### src/rtl/row_fetch_if.sv
// Memory read bus and row-buffer write port driven by the row_fetch line-fill engine.
// master = row_fetch side, slave = memory/buffer side.
interface row_fetch_if #(
  parameter int unsigned ADDR_W = 20
);
  logic              mem_req;
  logic [ADDR_W-1:0] mem_addr;
  logic              mem_ack;
  logic              mem_rvalid;
  logic [7:0]        mem_rdata;
  logic              buf_ce;
  logic [10:0]       buf_ad;
  logic [7:0]        buf_din;

  modport master (
    output mem_req,
    output mem_addr,
    input  mem_ack,
    input  mem_rvalid,
    input  mem_rdata,
    output buf_ce,
    output buf_ad,
    output buf_din
  );

  modport slave (
    input  mem_req,
    input  mem_addr,
    output mem_ack,
    output mem_rvalid,
    output mem_rdata,
    input  buf_ce,
    input  buf_ad,
    input  buf_din
  );
endinterface

### src/rtl/row_fetch.sv
// Line-fill engine: on each line_start, swaps ping-pong banks and copies one row of bytes
// from the memory bus into the half of the row buffer not owned by scan-out.
module row_fetch #(
  parameter int unsigned ADDR_W  = 20,
  parameter int unsigned MAX_LEN = 1024
) (
  input  logic              clk,
  input  logic              reset,
  input  logic              line_start,
  input  logic [ADDR_W-1:0] row_addr,
  input  logic [10:0]       row_len,
  row_fetch_if.master       bus,
  output logic              disp_bank,
  output logic              busy,
  output logic              overrun
);

  typedef enum logic [1:0] {StIdle, StReq, StWait, StWr} state_e;

  localparam logic [10:0] MaxLen = 11'(MAX_LEN);

  state_e            state_q, state_d;
  logic [ADDR_W-1:0] addr_q, addr_d;
  logic [10:0]       len_q, len_d;
  logic [10:0]       index_q, index_d;
  logic [7:0]        data_q, data_d;
  logic              disp_bank_q, disp_bank_d;
  logic              overrun_q, overrun_d;

  always_comb begin
    state_d     = state_q;
    addr_d      = addr_q;
    len_d       = len_q;
    index_d     = index_q;
    data_d      = data_q;
    disp_bank_d = disp_bank_q;
    overrun_d   = overrun_q;

    unique case (state_q)
      StIdle: begin
        if (line_start) begin
          disp_bank_d = ~disp_bank_q;
          addr_d      = row_addr;
          len_d       = (row_len > MaxLen) ? MaxLen : row_len;
          index_d     = '0;
          // A zero-length row still swaps banks but fetches nothing.
          if (row_len != 11'd0) state_d = StReq;
        end
      end
      StReq: begin
        if (bus.mem_ack) state_d = StWait;
      end
      StWait: begin
        if (bus.mem_rvalid) begin
          data_d  = bus.mem_rdata;
          state_d = StWr;
        end
      end
      StWr: begin
        addr_d  = addr_q + ADDR_W'(1);
        index_d = index_q + 11'd1;
        state_d = (index_q == len_q - 11'd1) ? StIdle : StReq;
      end
      default: state_d = StIdle;
    endcase

    // A line_start during a fetch is dropped but remembered until reset.
    if (line_start && (state_q != StIdle)) overrun_d = 1'b1;
  end

  always_ff @(posedge clk) begin
    if (reset) begin
      state_q     <= StIdle;
      addr_q      <= '0;
      len_q       <= '0;
      index_q     <= '0;
      data_q      <= '0;
      disp_bank_q <= 1'b0;
      overrun_q   <= 1'b0;
    end else begin
      state_q     <= state_d;
      addr_q      <= addr_d;
      len_q       <= len_d;
      index_q     <= index_d;
      data_q      <= data_d;
      disp_bank_q <= disp_bank_d;
      overrun_q   <= overrun_d;
    end
  end

  // Clamp keeps index below MAX_LEN, so the fill half is selected by the bank bit alone.
  assign bus.mem_req  = (state_q == StReq);
  assign bus.mem_addr = addr_q;
  assign bus.buf_ce   = (state_q == StWr);
  assign bus.buf_ad   = bus.buf_ce ? {~disp_bank_q, index_q[9:0]} : 11'd0;
  assign bus.buf_din  = bus.buf_ce ? data_q : 8'd0;

  assign disp_bank = disp_bank_q;
  assign busy      = (state_q != StIdle);
  assign overrun   = overrun_q;

endmodule

### src/flat_wrapper.sv
// flat-port wrapper written by rule: the top's interface ports become plain ports
module row_fetch_flat 
#(
  parameter int unsigned ADDR_W  = 20,
  parameter int unsigned MAX_LEN = 1024
)
  (clk, reset, line_start, row_addr, row_len, disp_bank, busy, overrun, bus_mem_req, bus_mem_addr, bus_mem_ack, bus_mem_rvalid, bus_mem_rdata, bus_buf_ce, bus_buf_ad, bus_buf_din);
  row_fetch_if #(.ADDR_W(ADDR_W)) bus_i ();
  input  logic clk;
  input  logic reset;
  input  logic line_start;
  input  logic [ADDR_W-1:0] row_addr;
  input  logic [10:0] row_len;
  output logic disp_bank;
  output logic busy;
  output logic overrun;
  output wire logic [$bits(bus_i.mem_req)-1:0] bus_mem_req;
  output wire logic [$bits(bus_i.mem_addr)-1:0] bus_mem_addr;
  input wire logic [$bits(bus_i.mem_ack)-1:0] bus_mem_ack;
  input wire logic [$bits(bus_i.mem_rvalid)-1:0] bus_mem_rvalid;
  input wire logic [$bits(bus_i.mem_rdata)-1:0] bus_mem_rdata;
  output wire logic [$bits(bus_i.buf_ce)-1:0] bus_buf_ce;
  output wire logic [$bits(bus_i.buf_ad)-1:0] bus_buf_ad;
  output wire logic [$bits(bus_i.buf_din)-1:0] bus_buf_din;
  assign bus_mem_req = bus_i.mem_req;
  assign bus_mem_addr = bus_i.mem_addr;
  assign bus_i.mem_ack = bus_mem_ack;
  assign bus_i.mem_rvalid = bus_mem_rvalid;
  assign bus_i.mem_rdata = bus_mem_rdata;
  assign bus_buf_ce = bus_i.buf_ce;
  assign bus_buf_ad = bus_i.buf_ad;
  assign bus_buf_din = bus_i.buf_din;
  row_fetch #(.ADDR_W(ADDR_W), .MAX_LEN(MAX_LEN)) u_core (.clk(clk), .reset(reset), .line_start(line_start), .row_addr(row_addr), .row_len(row_len), .bus(bus_i), .disp_bank(disp_bank), .busy(busy), .overrun(overrun));
endmodule
### config.mk
export PLATFORM = asap7
export DESIGN_NAME = row_fetch_flat
export DESIGN_NICKNAME = d
export VERILOG_FILES = /design/src/rtl/row_fetch_if.sv /design/src/rtl/row_fetch.sv /design/src/flat_wrapper.sv
export SDC_FILE = /design/constraint.sdc
export NUM_CORES = 1
export LEC_CHECK = 0
export ABC_AREA = 1
export BUFFER_PORTS_ARGS = -buffer_cell BUFx2_ASAP7_75t_R
export CORE_MARGIN = 3
export CORE_UTILIZATION = 40
export CORNER = BC
export DETAILED_ROUTE_END_ITERATION = 10
export HOLD_SLACK_MARGIN = 12.0
export PLACE_DENSITY = 0.66
export SYNTH_ARGS = -nofsm -noshare
export SYNTH_HDL_FRONTEND = slang
export SYNTH_SLANG_ARGS = --single-unit
export TNS_END_PERCENT = 1
### constraint.sdc
# times in ps, capacitances in fF
create_clock -name clk -period 235 [get_ports clk]
set_clock_uncertainty 10 [all_clocks]
set_input_delay 0 -clock clk [delete_from_list [all_inputs] [get_ports clk]]
set_output_delay 0 -clock clk [all_outputs]
set_load 2 [all_outputs]
==> results of run 1 <==
-- routing by layer --
layer  part of all wire, %  global-route usage [%]
M2                      36                    11.4
M4                      14                    3.99
M5                     4.3                    2.02
M3                      45                    10.6
M6                       0                       0
M7                       0                       0
-- worst reg2reg max path, stage delays in order (launching register included) --
cell	delay, ps
DFFHQNx1	52
NOR2x2	19
NAND2x2	17
NOR2x2	11
AND2x4	20
NAND2x2	14
NOR2x2	14
NAND2x2	14
XOR2x1	17
OAI21x1	8
BUFx2	16
AOI21x1	8
-- metrics by stage --
| stage | std cells | power [mW] | setup WS, ps | instance area, um2 | utilization [%] |
|---|---|---|---|---|---|
| after floorplan | 424 | 0.930 | 29.6 | 51.4 | - |
| after global placement | 584 | 1.03 | 24.2 | 59.7 | 47.8 |
| after detailed placement | 584 | 1.04 | 20.5 | 59.7 | 47.8 |
| after CTS | 713 | 1.36 | 8.22 | 69.7 | 55.8 |
| after global routing | 767 | 1.43 | 0.253 | 73.6 | 58.9 |
| final | 767 | 1.39 | 6.74 | 73.6 | 58.9 |
-- synthesized netlist by cell type, types with 3 or more instances --
| master | number | area [um2] |
|---|---|---|
| NAND3x1 | 7 | 1.12 |
| AND4x1 | 3 | 0.306 |
| AO32x1 | 6 | 0.700 |
| NAND2x2 | 9 | 1.31 |
| AOI21x1 | 19 | 2.22 |
| AO22x1 | 7 | 0.919 |
| OAI21x1 | 17 | 1.98 |
| DFFHQNx1 | 54 | 15.7 |
| OR4x1 | 11 | 1.12 |
| NOR2x2 | 6 | 0.875 |
| NOR3x1 | 4 | 0.642 |
| AND2x2 | 36 | 3.15 |
| INVx1 | 60 | 2.62 |
| BUFx3 | 7 | 0.612 |
| NAND2x1 | 31 | 2.71 |
| AOI211x1 | 5 | 0.875 |
| INVx2 | 7 | 0.408 |
| BUFx2 | 13 | 0.948 |
| OA21x2 | 20 | 2.04 |
| AND3x1 | 10 | 0.875 |
| XOR2x2 | 10 | 1.60 |
| NOR2x1 | 19 | 1.66 |
| OA211x2 | 19 | 2.22 |
| AO21x1 | 28 | 2.45 |
-- power groups by stage --
stage	Sequential (mW)	Combinational [mW]	Clock (mW)
2_1_floorplan	0.473	0.457	0
3_3_place_gp	0.477	0.557	0
3_5_place_dp	0.478	0.562	0
4_1_cts	0.464	0.650	0.251
5_1_grt	0.467	0.707	0.261
6_report	0.464	0.674	0.250
-- cells in the final DEF, fill, tap and decap left out, types with 2 or more instances in the layout --
cell type / instances
AND3x1: 10
NOR3x1: 4
NAND3x1: 7
XOR2x2: 10
NAND2x1: 31
NOR2x1: 19
INVx2: 7
AOI211x1: 5
AND4x2: 2
AO32x1: 6
INVx3: 2
AOI21x1: 19
NAND2x2: 9
INVx1: 60
OR4x1: 11
BUFx2: 262
AND2x2: 36
OA21x2: 20
AND4x1: 3
BUFx6f: 3
OAI22x1: 2
OAI21x1: 17
BUFx4: 5
XOR2x1: 2
XNOR2x2: 2
AO22x1: 7
AO21x1: 28
OA211x2: 19
BUFx3: 8
NOR2x2: 6
DFFHQNx1: 54
-- sequential cells by signal (all words and copies together), names as in the netlist --
| register | flops |
|---|---|
| u_core.disp_bank | 1 |
| u_core.overrun | 1 |
| u_core.data_q | 8 |
| u_core.state_q | 2 |
| u_core.len_q | 11 |
| u_core.bus.mem_addr | 20 |
| u_core.index_q | 11 |
-- final cells by class --
cell class | instances | area [um2] | share of cell area, %
Multi-Input combinational cell | 281 | 30.9 | 42.0
Clock buffer | 7 | 1.06 | 1.45
Clock inverter | 1 | 0.117 | 0.158
Sequential cell | 54 | 15.7 | 21.4
Tap cell | 82 | 2.39 | 3.25
Timing Repair Buffer | 273 | 20.2 | 27.5
Inverter | 69 | 3.18 | 4.32
-- worst max path at each step --
stage                                      start                       to  slack, ps  cells past startpoint
after floorplan                  u_core.len_q[1]        u_core.state_q[0]         30                      9
after CTS                 u_core.bus.mem_addr[0]  u_core.bus.mem_addr[13]          8                     11
final                     u_core.bus.mem_addr[0]  u_core.bus.mem_addr[13]          7                     11
after detailed placement         u_core.len_q[1]        u_core.state_q[0]         21                      9
after global routing      u_core.bus.mem_addr[0]  u_core.bus.mem_addr[13]        0.3                     11
after global placement           u_core.len_q[1]        u_core.state_q[0]         24                      9
-- what timing repair did --
| item | 4_1_cts | 5_1_grt |
|---|---|---|
| hold buffers | 121 | 54 |
| setup buffers | 0 | 0 |
| hold endpoints to repair | 48 | 22 |
| setup endpoints to repair | 0 | 1 |
| resized for setup | 0 | 0 |
-- cells by family after synthesis --
family,after synthesis
XOR/XNOR,14
flip-flops,54
buffers and inverters,89
AND/OR/NAND/NOR,141
AO/OA/AOI/OAI,126
==> results.md, run 1 <==
- Critical Path Source Type: flip-flop
- Fill count: 684
- Leakage: 47.1 nW
- Avg Cell Area, Syn: 0.121 um2
- Worst skew pair latency: 47 ps
- Iteration count of the initial detailed-routing pass: 3
- Total wire length: 1.45 mm
- R2R Path Start: u_core.bus.mem_addr[0]
- M2 wire length: 527 um
- Seq cells post-synth: 54
- Sequential fraction of the synthesis area: 30.6%
- Worst VDD drop: 0.00967 V
- Drt initial violations: 58
- Area fraction in and, or, nand and nor cells after synthesis: 28.0%
- Hold_ws: 12.4 ps
- Die Span Y: 17.3 um
- Crit path kind: reg2reg
- Crit share post-route: 97.1%
- CP peak stage delay: 52 ps
- Final setup vio count: 0
- Max Cap Violations: 0
- # rows: 41
- Vias in the first global route: 4397
- Avg Vias per Cell: 6.14
- Clock-pin transition on the worst setup and hold timing paths: 25 ps
- Gr ovfl total: 0
- Critical-path top delay cell: DFFHQNx1
- Total die area: 301 um2
- Share of cells above drive strength 1: 58.1%
- Ys async rst share: 0%
- Achievable Freq: 4.38 GHz
- Worst-path cell chain: NOR2x2, NAND2x2, NOR2x2, AND2x4, NAND2x2, NOR2x2, NAND2x2, XOR2x1, OAI21x1, BUFx2, AOI21x1
- Core area: 125 um2
- R2R cell count: 11
- Cells after synthesis: 424
- Worst hold start: row_addr[12]
- M4 wire length: 209 um
- CP top delay family: simple AND/OR/NAND/NOR gates
- Max clock buf depth: 2
- Die W: 17.3 um
- Clock root cell: BUFx4
- RSZ-0062 raised after global routing: false
- # clock sinks: 54
- Critical-path maximum fanout: 5
- Post-synthesis xor/xnor area fraction: 4.43%
- DR WL/cell: 1.90 um
- Reg2Reg Setup Slack: 7 ps
- Routed Antenna Nets: 0
- Reg power frac: 33.5%
- Slew headroom: 75.6%
- CP endpoint kind: flip-flop
- Yosys warning total: 1
- Main combinational cell family by area after synthesis: simple AND/OR/NAND/NOR gates
- Compound-Gate Fraction of Synth Area: 27.7%
- Initial Util: 41.1%
- M3 routed WL: 653 um
- Post-synthesis cell type count: 35
- Cts bufs inserted: 5
- # diodes: 0
- Adder-cell share of the synthesized area: 0%
- Remaining DRCs: 0
- Net count, final: 728
- Predominant post-synthesis flop cell: DFFHQNx1
- Hold depth: 7
- Setup TNS: 0 ps
- Final hold vios: 0
- Clock network power share: 18.0%
- Final min period: 228 ps
- Worst EP required: 261 ps
- Post-Syn Nets: 468
- Pint: 881 uW
- Buf+Inv Stages, Crit Path: 1
- Largest net degree at the start of global routing: 28
- First-pass GRT wire length: 2.20 mm
- Power Dens Cells: 18800 mW/mm2
- P_sw: 506 uW
- I/O pin count: 88
- Hold crit path type: in2reg
- Worst Hold End: u_core.bus.mem_addr[12]
- Crit Reg-Reg Endpoint: u_core.bus.mem_addr[13]
- CTS tree: built
- Crit path DAT: 254 ps
- GRT Resource Usage Total: 5.69%
- Global placement routability congestion: 0.533
- Max Slew Vio Count: 0
- Sw Share: 36.5%
- Via count: 4709
- Area delta synth->final: 43.3%
- Combinational Power Share: 48.6%
- DP Wirelength: 1.07 mm
- H-tree level count: 2
- Mapped Area: 51.4 um2
- PortBufs: 87
- Status: finished clean
- Tightest Pin Transition: 78.1 ps
Note: power is estimated with default switching activity, not from simulation.
==> inputs of run 2 (changes only) <==
--- a/config.mk
+++ b/config.mk
@@ -12,7 +12,7 @@
 export CORNER = BC
 export DETAILED_ROUTE_END_ITERATION = 10
 export HOLD_SLACK_MARGIN = 12.0
-export PLACE_DENSITY = 0.66
+export PLACE_DENSITY = 0.7
 export SYNTH_ARGS = -nofsm -noshare
 export SYNTH_HDL_FRONTEND = slang
 export SYNTH_SLANG_ARGS = --single-unit
==> constraint.sdc (replaced) <==
# times in ps, capacitances in fF
create_clock -name clk -period 230 [get_ports clk]
set_clock_uncertainty 10 [all_clocks]
set_input_delay 0 -clock clk [delete_from_list [all_inputs] [get_ports clk]]
set_output_delay 0 -clock clk [all_outputs]
set_load 2 [all_outputs]
==> run 2 against run 1 <==
Compared with the run above: core utilization fell by 0.57 points; clock power decreased by 30%; routed wire length is 0.41% higher; final area down 0.97%; fmax is 2.6% higher; clock-buffer cell count decreased by 1; sequential power up 2%; non-clock buffer count down 2; critical path type unchanged.
==> results.md, run 2 (synthesis gave the netlist of run 1 again) <==
- Core area: 125 um2 (unchanged)
- Combinational Power Share: 51.5% (+2.9 points)
- Leakage: 46.5 nW (-1.2%)
- Reg power frac: 35.4% (+1.9 points)
- Via count: 4731 (+0.47%)
- # clock sinks: 54 (unchanged)
- CTS tree: built
- Iteration count of the initial detailed-routing pass: 3 (unchanged)
- First-pass GRT wire length: 2.16 mm (-2.1%)
- # rows: 41 (unchanged)
- Buf+Inv Stages, Crit Path: 2 (+1)
- Achievable Freq: 4.49 GHz (+2.6%)
- Most common cell after layout, fill and taps aside: BUFx2
- Non-Filler Instances: 763 (-0.52%)
- Clock-pin transition on the worst setup and hold timing paths: 21 ps (-3 ps)
- Area delta synth->final: 41.9%
- Post-Place Cells: 585 (+0.17%)
- Clock root cell: BUFx4
- P_sw: 499 uW (-1.4%)
- Status: finished clean
- Total wire length: 1.46 mm (+0.41%)
- Vias in the first global route: 4439 (+0.96%)
- M3 Resource Use GR: 10.9% (+0.30 points)
- H-tree level count: 2 (unchanged)
- Drt initial violations: 73 (+26%)
- Worst skew pair latency: 45 ps (-2 ps)
- Sw Share: 37.3% (+0.83 points)
- CP top delay family: simple AND/OR/NAND/NOR gates
- Setup TNS: 0 ps (unchanged)
- Die Span Y: 17.3 um (unchanged)
- Gr ovfl total: 0 (unchanged)
- Share of cells above drive strength 1: 57.9% (-0.25 points)
- Most frequent cells in the layout: 257 x BUFx2, 60 x INVx1, 54 x DFFHQNx1
- CP endpoint kind: flip-flop
- Clock network power share: 13.1% (-4.9 points)
- Max Cap Violations: 0 (unchanged)
- Worst VDD drop: 0.00807 V (-17%)
- Critical Path Source Type: flip-flop
- Final setup vio count: 0 (unchanged)
- Pint: 838 uW (-4.9%)
- DR WL/cell: 1.91 um (+0.94%)
- Hold crit path type: in2reg
- # resized after CTS: 0 (unchanged)
- Crit path kind: reg2reg
- GRT Resource Usage Total: 5.53% (-0.15 points)
- M2 Track Usage GR: 10.6% (-0.75 points)
- PortBufs: 87 (unchanged)
- I/O pin count: 88 (unchanged)
- Avg Vias per Cell: 6.20 (+0.99%)
- Total die area: 301 um2 (unchanged)
- DP Wirelength: 1.06 mm (-0.71%)
- Cts bufs inserted: 5 (unchanged)
- CP peak stage delay: 50 ps (-2 ps)
- Crit share post-route: 96.8% (-0.38 points)
- Routed Antenna Nets: 0 (unchanged)
- Worst-path cell chain: NOR2x2, NAND2x2, NOR2x2, AND2x4, AND3x1, AO21x1, AO21x1, AOI21x1, BUFx2, BUFx2
- Number of flip-flops in the largest register: 20 (unchanged)
- Remaining DRCs: 0 (unchanged)
- Max Slew Vio Count: 0 (unchanged)
- Worst EP required: 259 ps (-2 ps)
- Global placement routability congestion: 0.540 (+1.2%)
- M4 Use GR: 3.85% (-0.14 points)
- Critical-path maximum fanout: 5 (unchanged)
- Initial Util: 41.1% (unchanged)
- Layer with the highest usage: M3
- Crit path DAT: 252 ps (-2 ps)
- Final hold vios: 0 (unchanged)
- # diodes: 0 (unchanged)
- Max clock buf depth: 2 (unchanged)
- Final min period: 223 ps (-5.72 ps)
- Power Dens Cells: 18300 mW/mm2 (-2.7%)
- Critical-path top delay cell: DFFHQNx1
- Net count, final: 726 (-0.27%)
- Largest net degree at the start of global routing: 28 (unchanged)
- Slew headroom: 74.5% (-1.1 points)
- Die W: 17.3 um (unchanged)
- Tightest Pin Transition: 81.6 ps (+3.56 ps)
==> run 2: cell types whose count changed in the layout (fill, tap and decap cells not counted) <==
cell	previous run	this run
BUFx2	262	257
BUFx3	8	12
BUFx6f	3	2
INVx6	1	0
BUFx24	1	0
==> run 2: power groups by stage <==
| stage | registers [mW] | clock network, mW | logic [mW] |
|---|---|---|---|
| 2_1_floorplan | 0.483 | 0 | 0.467 |
| 3_3_place_gp | 0.488 | 0 | 0.569 |
| 3_5_place_dp | 0.488 | 0 | 0.572 |
| 4_1_cts | 0.474 | 0.175 | 0.658 |
| 5_1_grt | 0.476 | 0.183 | 0.720 |
| 6_report | 0.474 | 0.175 | 0.689 |
==> run 2: metrics by stage <==
| stage | setup slack (ps) | total power [mW] | hold slack [ps] | cell area [um2] | utilization [%] |
|---|---|---|---|---|---|
| floorplan | 24.6 | 0.951 | -5.56 | 51.4 | - |
| global placement | 23.0 | 1.06 | 7.59 | 59.7 | 47.8 |
| detailed placement | 20.2 | 1.06 | 7.92 | 59.7 | 47.8 |
| CTS | 6.59 | 1.31 | -19.0 | 69.0 | 55.3 |
| global route | -0.399 | 1.38 | 12.3 | 72.9 | 58.4 |
| finish | 7.46 | 1.34 | 12.9 | 72.9 | 58.4 |
==> run 2: final timing paths <==
check / startpoint / slack (ps) / end / depth (start not counted)
max: u_core.bus.mem_addr[0] / 7 / u_core.bus.mem_addr[9] / 10
min: row_addr[1] / 13 / u_core.bus.mem_addr[1] / 6
max reg2reg: u_core.bus.mem_addr[0] / 7 / u_core.bus.mem_addr[9] / 10
min reg2reg: u_core.len_q[10] / 33 / u_core.len_q[10] / 1
==> run 2: worst min-delay path: stages <==
cell	delay (ps)
BUFx2	10
BUFx2	12
BUFx2	12
BUFx2	12
OA211x2	21
BUFx2	13
==> run 2: timing repair <==
item / CTS / global route
hold buffers: 119 / 51
endpoints found under the hold margin: 47 / 22
endpoints found under the setup margin: 0 / 2
setup buffers: 0 / 2
==> run 2: layout make-up <==
class / instances / area, um2
sequential: 54 / 15.7
timing repair buffer: 271 / 20.1
multi-input combinational: 281 / 30.9
inverter: 69 / 3.18
fill: 680 / 52.0
clock buffer: 6 / 0.627
tap: 82 / 2.39
==> run 2: layer usage <==
| metal | share of wire (%) | wire (um) |
|---|---|---|
| M7 | 0 | 0 |
| M6 | 0 | 0 |
| M5 | 3.9 | 57 |
| M4 | 15 | 221 |
| M3 | 48 | 697 |
| M2 | 33 | 483 |
